--- config.mk ---
export PLATFORM = ihp-sg13g2
export DESIGN_NAME = regfile_wb_scheduler_flat
export DESIGN_NICKNAME = d
export VERILOG_FILES = /design/src/rtl/regfile_wb_scheduler_if.sv /design/src/rtl/regfile_wb_scheduler.sv /design/src/flat_wrapper.sv
export SDC_FILE = /design/constraint.sdc
export NUM_CORES = 1
export LEC_CHECK = 0
export BUFFER_PORTS_ARGS = -buffer_cell sg13g2_buf_2
export CAP_MARGIN = 20
export CELL_PAD_IN_SITES_DETAIL_PLACEMENT = 1
export CELL_PAD_IN_SITES_GLOBAL_PLACEMENT = 2
export CORE_ASPECT_RATIO = 0.9
export CORE_MARGIN = 22
export CORE_UTILIZATION = 30
export CTS_CLUSTER_DIAMETER = 150
export CTS_CLUSTER_SIZE = 5
export DETAILED_ROUTE_END_ITERATION = 12
export GPL_TIMING_DRIVEN = 1
export PLACE_DENSITY = 0.83
export REMOVE_ABC_BUFFERS = 1
export SLEW_MARGIN = 20
export SYNTH_ARGS = -nofsm -noshare
export SYNTH_HDL_FRONTEND = slang
export SYNTH_SLANG_ARGS = --single-unit
--- constraint.sdc ---
create_clock -name clock -period 2.33 [get_ports clock]
set_input_delay 0.1165 -clock clock [delete_from_list [all_inputs] [get_ports clock]]
set_output_delay 0.1165 -clock clock [all_outputs]
set_load 0.03 [all_outputs]
--- src/rtl/regfile_wb_scheduler_if.sv ---
`default_nettype none
// +--------------------------------------------------------------------------+
// | regfile_wb_scheduler_if : write-back request, issue and write-port bus   |
// | Rev 1.0                                                                  |
// +--------------------------------------------------------------------------+
interface regfile_wb_scheduler_if #(
    parameter int DATA_W   = 8,
    parameter int REG_AW   = 3,
    parameter int NUM_REGS = 8
);
    logic                imm_req, alu_req, mem_req;
    logic [REG_AW-1:0]   imm_addr, alu_addr, mem_addr;
    logic [DATA_W-1:0]   imm_data, alu_data, mem_data;
    logic                imm_gnt, alu_gnt, mem_gnt;
    logic                issue_valid, issue_writes;
    logic [REG_AW-1:0]   issue_dst, issue_src_a, issue_src_b;
    logic                stall;
    logic                wr_en;
    logic [REG_AW-1:0]   wr_addr;
    logic [DATA_W-1:0]   wr_data;
    logic [NUM_REGS-1:0] pending;

    modport master (
        output imm_req, alu_req, mem_req, imm_addr, alu_addr, mem_addr,
               imm_data, alu_data, mem_data,
               issue_valid, issue_writes, issue_dst, issue_src_a, issue_src_b,
        input  imm_gnt, alu_gnt, mem_gnt, stall, wr_en, wr_addr, wr_data, pending
    );

    modport slave (
        input  imm_req, alu_req, mem_req, imm_addr, alu_addr, mem_addr,
               imm_data, alu_data, mem_data,
               issue_valid, issue_writes, issue_dst, issue_src_a, issue_src_b,
        output imm_gnt, alu_gnt, mem_gnt, stall, wr_en, wr_addr, wr_data, pending
    );
endinterface

`default_nettype wire

--- src/rtl/regfile_wb_scheduler.sv ---
`default_nettype none
// +--------------------------------------------------------------------------+
// | regfile_wb_scheduler : round-robin write-port arbiter + RAW/WAW scoreboard|
// | Option: WB_BYPASS_EN masks the bit cleared by a same-cycle grant.        |
// | Rev 1.0                                                                  |
// +--------------------------------------------------------------------------+
module regfile_wb_scheduler #(
    parameter int DATA_W   = 8,
    parameter int REG_AW   = 3,
    parameter int NUM_REGS = 8
) (
    input  wire logic             clock,
    input  wire logic             reset_n,
    regfile_wb_scheduler_if.slave bus
);
    typedef enum logic [1:0] {
        SRC_IMM = 2'd0,
        SRC_ALU = 2'd1,
        SRC_MEM = 2'd2
    } src_e;

    src_e                rr_last_q, rr_last_d;
    logic [NUM_REGS-1:0] pending_q, pending_d;
    logic                wr_en_q;
    logic [REG_AW-1:0]   wr_addr_q;
    logic [DATA_W-1:0]   wr_data_q;

    logic [2:0]          w_req;
    logic [2:0]          w_gnt;
    logic                w_gnt_any;
    src_e                w_src;
    logic [REG_AW-1:0]   w_gnt_addr;
    logic [DATA_W-1:0]   w_gnt_data;
    logic [NUM_REGS-1:0] w_clr_mask, w_set_mask, w_lookup;
    logic                w_stall, w_accept;

    assign w_req = {bus.mem_req, bus.alu_req, bus.imm_req};

    // Search starts at the source after the last winner and wraps.
    always_comb begin
        w_src = rr_last_q;
        case (rr_last_q)
            SRC_IMM: begin
                if      (w_req[1]) w_src = SRC_ALU;
                else if (w_req[2]) w_src = SRC_MEM;
                else if (w_req[0]) w_src = SRC_IMM;
            end
            SRC_ALU: begin
                if      (w_req[2]) w_src = SRC_MEM;
                else if (w_req[0]) w_src = SRC_IMM;
                else if (w_req[1]) w_src = SRC_ALU;
            end
            default: begin
                if      (w_req[0]) w_src = SRC_IMM;
                else if (w_req[1]) w_src = SRC_ALU;
                else if (w_req[2]) w_src = SRC_MEM;
            end
        endcase
        w_gnt_any = reset_n & (|w_req);
        w_gnt     = w_gnt_any ? (3'b001 << w_src) : 3'b000;
        rr_last_d = w_gnt_any ? w_src : rr_last_q;
    end

    always_comb begin
        case (w_src)
            SRC_IMM: begin w_gnt_addr = bus.imm_addr; w_gnt_data = bus.imm_data; end
            SRC_ALU: begin w_gnt_addr = bus.alu_addr; w_gnt_data = bus.alu_data; end
            default: begin w_gnt_addr = bus.mem_addr; w_gnt_data = bus.mem_data; end
        endcase
    end

    assign w_clr_mask = w_gnt_any ? ({{(NUM_REGS-1){1'b0}}, 1'b1} << w_gnt_addr)
                                  : '0;

`ifdef WB_BYPASS_EN
    assign w_lookup = pending_q & ~w_clr_mask;
`else
    assign w_lookup = pending_q;
`endif

    assign w_stall  = ~reset_n |
                      (bus.issue_valid & (w_lookup[bus.issue_src_a] |
                                          w_lookup[bus.issue_src_b] |
                                          (bus.issue_writes & w_lookup[bus.issue_dst])));
    assign w_accept = bus.issue_valid & ~w_stall;

    assign w_set_mask = (w_accept & bus.issue_writes)
                      ? ({{(NUM_REGS-1){1'b0}}, 1'b1} << bus.issue_dst) : '0;

    // Set is applied after clear so a same-address issue wins.
    assign pending_d = (pending_q & ~w_clr_mask) | w_set_mask;

    always_ff @(posedge clock or negedge reset_n) begin
        if (!reset_n) begin
            rr_last_q <= SRC_MEM;
            pending_q <= '0;
            wr_en_q   <= 1'b0;
            wr_addr_q <= '0;
            wr_data_q <= '0;
        end else begin
            rr_last_q <= rr_last_d;
            pending_q <= pending_d;
            wr_en_q   <= w_gnt_any;
            if (w_gnt_any) begin
                wr_addr_q <= w_gnt_addr;
                wr_data_q <= w_gnt_data;
            end
        end
    end

    assign bus.imm_gnt = w_gnt[0];
    assign bus.alu_gnt = w_gnt[1];
    assign bus.mem_gnt = w_gnt[2];
    assign bus.stall   = w_stall;
    assign bus.wr_en   = wr_en_q;
    assign bus.wr_addr = wr_addr_q;
    assign bus.wr_data = wr_data_q;
    assign bus.pending = pending_q;

endmodule

`default_nettype wire

--- src/flat_wrapper.sv ---
// flat-port wrapper written by rule: the top's interface ports become plain ports
module regfile_wb_scheduler_flat 
#(
    parameter int DATA_W   = 8,
    parameter int REG_AW   = 3,
    parameter int NUM_REGS = 8
)
  (clock, reset_n, bus_imm_req, bus_alu_req, bus_mem_req, bus_imm_addr, bus_alu_addr, bus_mem_addr, bus_imm_data, bus_alu_data, bus_mem_data, bus_issue_valid, bus_issue_writes, bus_issue_dst, bus_issue_src_a, bus_issue_src_b, bus_imm_gnt, bus_alu_gnt, bus_mem_gnt, bus_stall, bus_wr_en, bus_wr_addr, bus_wr_data, bus_pending);
  regfile_wb_scheduler_if #(.DATA_W(DATA_W), .REG_AW(REG_AW), .NUM_REGS(NUM_REGS)) bus_i ();
  input  wire logic clock;
  input  wire logic reset_n;
  input wire logic [$bits(bus_i.imm_req)-1:0] bus_imm_req;
  input wire logic [$bits(bus_i.alu_req)-1:0] bus_alu_req;
  input wire logic [$bits(bus_i.mem_req)-1:0] bus_mem_req;
  input wire logic [$bits(bus_i.imm_addr)-1:0] bus_imm_addr;
  input wire logic [$bits(bus_i.alu_addr)-1:0] bus_alu_addr;
  input wire logic [$bits(bus_i.mem_addr)-1:0] bus_mem_addr;
  input wire logic [$bits(bus_i.imm_data)-1:0] bus_imm_data;
  input wire logic [$bits(bus_i.alu_data)-1:0] bus_alu_data;
  input wire logic [$bits(bus_i.mem_data)-1:0] bus_mem_data;
  input wire logic [$bits(bus_i.issue_valid)-1:0] bus_issue_valid;
  input wire logic [$bits(bus_i.issue_writes)-1:0] bus_issue_writes;
  input wire logic [$bits(bus_i.issue_dst)-1:0] bus_issue_dst;
  input wire logic [$bits(bus_i.issue_src_a)-1:0] bus_issue_src_a;
  input wire logic [$bits(bus_i.issue_src_b)-1:0] bus_issue_src_b;
  output wire logic [$bits(bus_i.imm_gnt)-1:0] bus_imm_gnt;
  output wire logic [$bits(bus_i.alu_gnt)-1:0] bus_alu_gnt;
  output wire logic [$bits(bus_i.mem_gnt)-1:0] bus_mem_gnt;
  output wire logic [$bits(bus_i.stall)-1:0] bus_stall;
  output wire logic [$bits(bus_i.wr_en)-1:0] bus_wr_en;
  output wire logic [$bits(bus_i.wr_addr)-1:0] bus_wr_addr;
  output wire logic [$bits(bus_i.wr_data)-1:0] bus_wr_data;
  output wire logic [$bits(bus_i.pending)-1:0] bus_pending;
  assign bus_i.imm_req = bus_imm_req;
  assign bus_i.alu_req = bus_alu_req;
  assign bus_i.mem_req = bus_mem_req;
  assign bus_i.imm_addr = bus_imm_addr;
  assign bus_i.alu_addr = bus_alu_addr;
  assign bus_i.mem_addr = bus_mem_addr;
  assign bus_i.imm_data = bus_imm_data;
  assign bus_i.alu_data = bus_alu_data;
  assign bus_i.mem_data = bus_mem_data;
  assign bus_i.issue_valid = bus_issue_valid;
  assign bus_i.issue_writes = bus_issue_writes;
  assign bus_i.issue_dst = bus_issue_dst;
  assign bus_i.issue_src_a = bus_issue_src_a;
  assign bus_i.issue_src_b = bus_issue_src_b;
  assign bus_imm_gnt = bus_i.imm_gnt;
  assign bus_alu_gnt = bus_i.alu_gnt;
  assign bus_mem_gnt = bus_i.mem_gnt;
  assign bus_stall = bus_i.stall;
  assign bus_wr_en = bus_i.wr_en;
  assign bus_wr_addr = bus_i.wr_addr;
  assign bus_wr_data = bus_i.wr_data;
  assign bus_pending = bus_i.pending;
  regfile_wb_scheduler #(.DATA_W(DATA_W), .REG_AW(REG_AW), .NUM_REGS(NUM_REGS)) u_core (.clock(clock), .reset_n(reset_n), .bus(bus_i));
endmodule
==> key figures <==
Run status
  • Status: finished clean

Synth
  • Mux cell area share after synthesis: 17.6%
  • Sequential share of the synthesized area: 39.5%
  • Post-synth cell types: 26
  • Area share of xor/xnor cells in the synthesized design: 0%
  • Mapped Avg Cell Area: 16.2 sq um
  • Area fraction in compound gates after synthesis: 15.7%
  • Simple-gate share of the synthesized area: 23.1%
  • #FFs+latches synth: 22
  • Cell type with the largest total area after synthesis: dfrbpq_1
  • Area share of the largest cell type after synthesis: 39.5%
  • Main combinational cell family by area after synthesis: simple AND/OR/NAND/NOR gates
  • Main area contributors after synthesis: dfrbpq_1 (39%), mux2_1 (11%), mux4_1 (7.0%)
  • Ys Warns: 1
  • Netlist Area Pre-Place: 0.00273 sq mm
  • Synth Instances: 169
  • Commonest cells post-synth: dfrbpq_1 (22), o21ai_1 (18), mux2_1 (16)
  • Count leader, synth: dfrbpq_1
  • Most used DFF post-synth: dfrbpq_1

Detailed routing
  • DRT iter0 DRCs: 68
  • DR DRC count: 0
  • Antenna-violating nets left: 0
  • DR top layer: Metal4
  • Vias: 1455
  • Metal4 wire length: 76 um
  • Metal2 wire length: 4630 um
  • DRT Pass-1 Iters: 4
  • Via density: 5.75
  • WL per Instance: 30.1 um
  • Metal3 wire len: 2910 um
  • Total Routed Length: 7620 um

Timing
  • Period utilization: 57.8%
  • Endpoints failing hold: 0
  • Slew HR: 88.5%
  • F_max: 0.743 GHz
  • Pins over their fanout limit: 0
  • Post-route setup slack: 0.984 ns
  • Period minus WS final: 1.35 ns
  • RSZ-0062 raised after global routing: false
  • Clock skew: 0.00748 ns
  • Endpoints failing setup: 0
  • Pins Over Slew Limit: 0
  • Setup tns final: 0 ns
  • Slew @ Worst Pin: 0.289 ns

Floorplanning
  • Core box area: 0.00872 sq mm
  • # Taps: 0
  • Die area: 0.0194 sq mm
  • Top Ports: 73
  • Initial core utilization: 31.3%
  • Die height: 135 um
  • Row cnt: 23
  • Die W: 145 um

Min path
  • Hold Crit Start: bus_mem_data[1]
  • Hold Path Sink: u_core.bus.wr_data[1]$_DFFE_PN0P_
  • Hold depth: 4
  • Worst hold path class: in2reg

Finish
  • ANT cells: 0
  • Layout area overhead: 27.4%
  • Ratio of cells with drive above 1 in the final layout: 32.4%
  • Nets: 302
  • Post-Layout Cell Count: 253

GRT
  • GRT Util Overall: 5.46%
  • Vias in the first global route: 1606
  • First-pass GRT wire length: 11600 um
  • Largest net degree at the start of global routing: 9
  • Initial antenna violation count: 0
  • GR Overflow Total: 0

Setup path
  • Setup Crit Path Kind: reg2out
  • RR Endpoint: u_core.bus.pending[3]$_DFF_PN0_
  • Reg2Reg Depth: 7
  • FF-to-FF setup slack: 1.00 ns
  • Family with the most delay on the worst path: simple AND/OR/NAND/NOR gates
  • Reg-to-Reg Start: u_core.rr_last_q[0]$_DFFE_PN0P_
  • CP required: 2.21 ns
  • WP data arrival: 1.23 ns
  • Largest stage delay, worst path: 0.21 ns
  • CP max FO: 8
  • CP Cell Sequence: nand2b_1, a21o_1, buf_1, nor2_1, and2_1, buf_2
  • Crit path buffers/inverters: 2
  • Type of origin of the critical path: flop
  • Slowest cell on crit path: dfrbpq_1
  • Crit end category: primary output

Clock network
  • CTS tree: built
  • Clock Path Buffers: 2
  • Num Clock Sinks: 22
  • Post-CTS Setup Inserts: 0
  • Skew-Pair Late Insertion Delay: 0.20 ns
  • # resized after CTS: 0
  • CTS root buf: buf_4
  • Num CTS Buffers: 5
  • Clk slew on worst S/H paths: 0.05 ns
  • Hold buffer count at cts: 0
  • H-tree depth: 2

Placement
  • Final HPWL DP: 6410 um
  • I/O Buffers: 72
  • Placed cell count: 246
  • Routability cong.: 0.524
  • Pre-CTS WS: 1.01 ns

Power
  • Sw Pwr: 0.000358 W
  • Internal Pwr Total: 0.000874 W
  • Pwr Density: 354 mW/mm^2
  • Logic pwr share: 32.8%
  • Clock share of power: 13.8%
  • Sw Ratio: 29.1%
  • Seq pwr share: 53.4%
  • Worst vdd ir: 2.55 mV
  • Leakage power: 320 nW

Job
  • Max-cap viol count: 0
==> metrics by stage <==
step                      total power (W)  hold WS [ns]  cell area, sq um  util (%)
after floorplan                  0.000911         0.214              2670         -
after global placement            0.00107         0.272              3400      38.9
after detailed placement          0.00108         0.278              3400      38.9
after CTS                         0.00125         0.162              3480      39.9
after global routing              0.00130         0.176              3480      39.9
final                             0.00123         0.169              3480      39.9
==> area by class of cell <==
type | instances | area (sq um)
Timing Repair Buffer | 82 | 726
Sequential cell | 22 | 1080
Multi-Input combinational cell | 133 | 1540
Inverter | 9 | 50.8
Clock inverter | 2 | 10.9
Fill cell | 643 | 5240
Clock buffer | 5 | 72.6
==> logic make-up after synthesis <==
group	after synthesis
flops	22
simple gates	70
mux	21
compound gates	42
buf+inv	14
==> tightest hold or removal path: stages <==
cell and delay (ns):
buf_2 0.06, and2_1 0.06, a21oi_1 0.04, o21ai_1 0.05
==> power groups by stage <==
stage	combinational, W	clock [W]	sequential, W
finish	0.000405	0.000170	0.000658
global placement	0.000405	0	0.000665
global route	0.000442	0.000187	0.000668
CTS	0.000411	0.000175	0.000661
floorplan	0.000193	0	0.000717
detailed placement	0.000410	0	0.000667
==> cells in the final DEF (no fill, tap or decap), types with 9 or more instances in the layout <==
master	netlist	routed
mux2_1	16	16
dfrbpq_1	22	22
buf_2	1	72
a21o_1	9	9
nand2_1	11	11
buf_1	1	10
inv_1	8	10
and2_1	14	14
o21ai_1	18	18
nand2b_1	11	11
nor2_1	11	11
a21oi_1	12	12
==> flip-flops by register name, summed over array words and instances, names as in the netlist <==
signal,cells
u_core.bus.wr_data,8
u_core.rr_last_q,2
u_core.bus.wr_addr,3
u_core.bus.wr_en,1
u_core.bus.pending,8
==> layer usage <==
layer	global-route usage [%]	vias to the layer above
Metal1	-	787
Metal2	15.9	655
Metal3	7.22	13
Metal4	0	0
Metal5	0	-
==> worst max-delay path by stage <==
stage	from	endpoint	slack, ns	cells past startpoint
global placement	u_core.rr_last_q[0]$_DFFE_PN0P_	u_core.bus.pending[3]$_DFF_PN0_	1.06	7
global route	u_core.rr_last_q[0]$_DFFE_PN0P_	bus_mem_gnt	0.84	5
CTS	u_core.rr_last_q[0]$_DFFE_PN0P_	bus_mem_gnt	0.97	5
floorplan	u_core.rr_last_q[0]$_DFFE_PN0P_	u_core.bus.pending[4]$_DFF_PN0_	1.11	6
detailed placement	u_core.rr_last_q[0]$_DFFE_PN0P_	u_core.bus.pending[3]$_DFF_PN0_	1.01	7
finish	u_core.rr_last_q[0]$_DFFE_PN0P_	bus_alu_gnt	0.98	6
No activity file was read; power rests on OpenSTA's default activity.
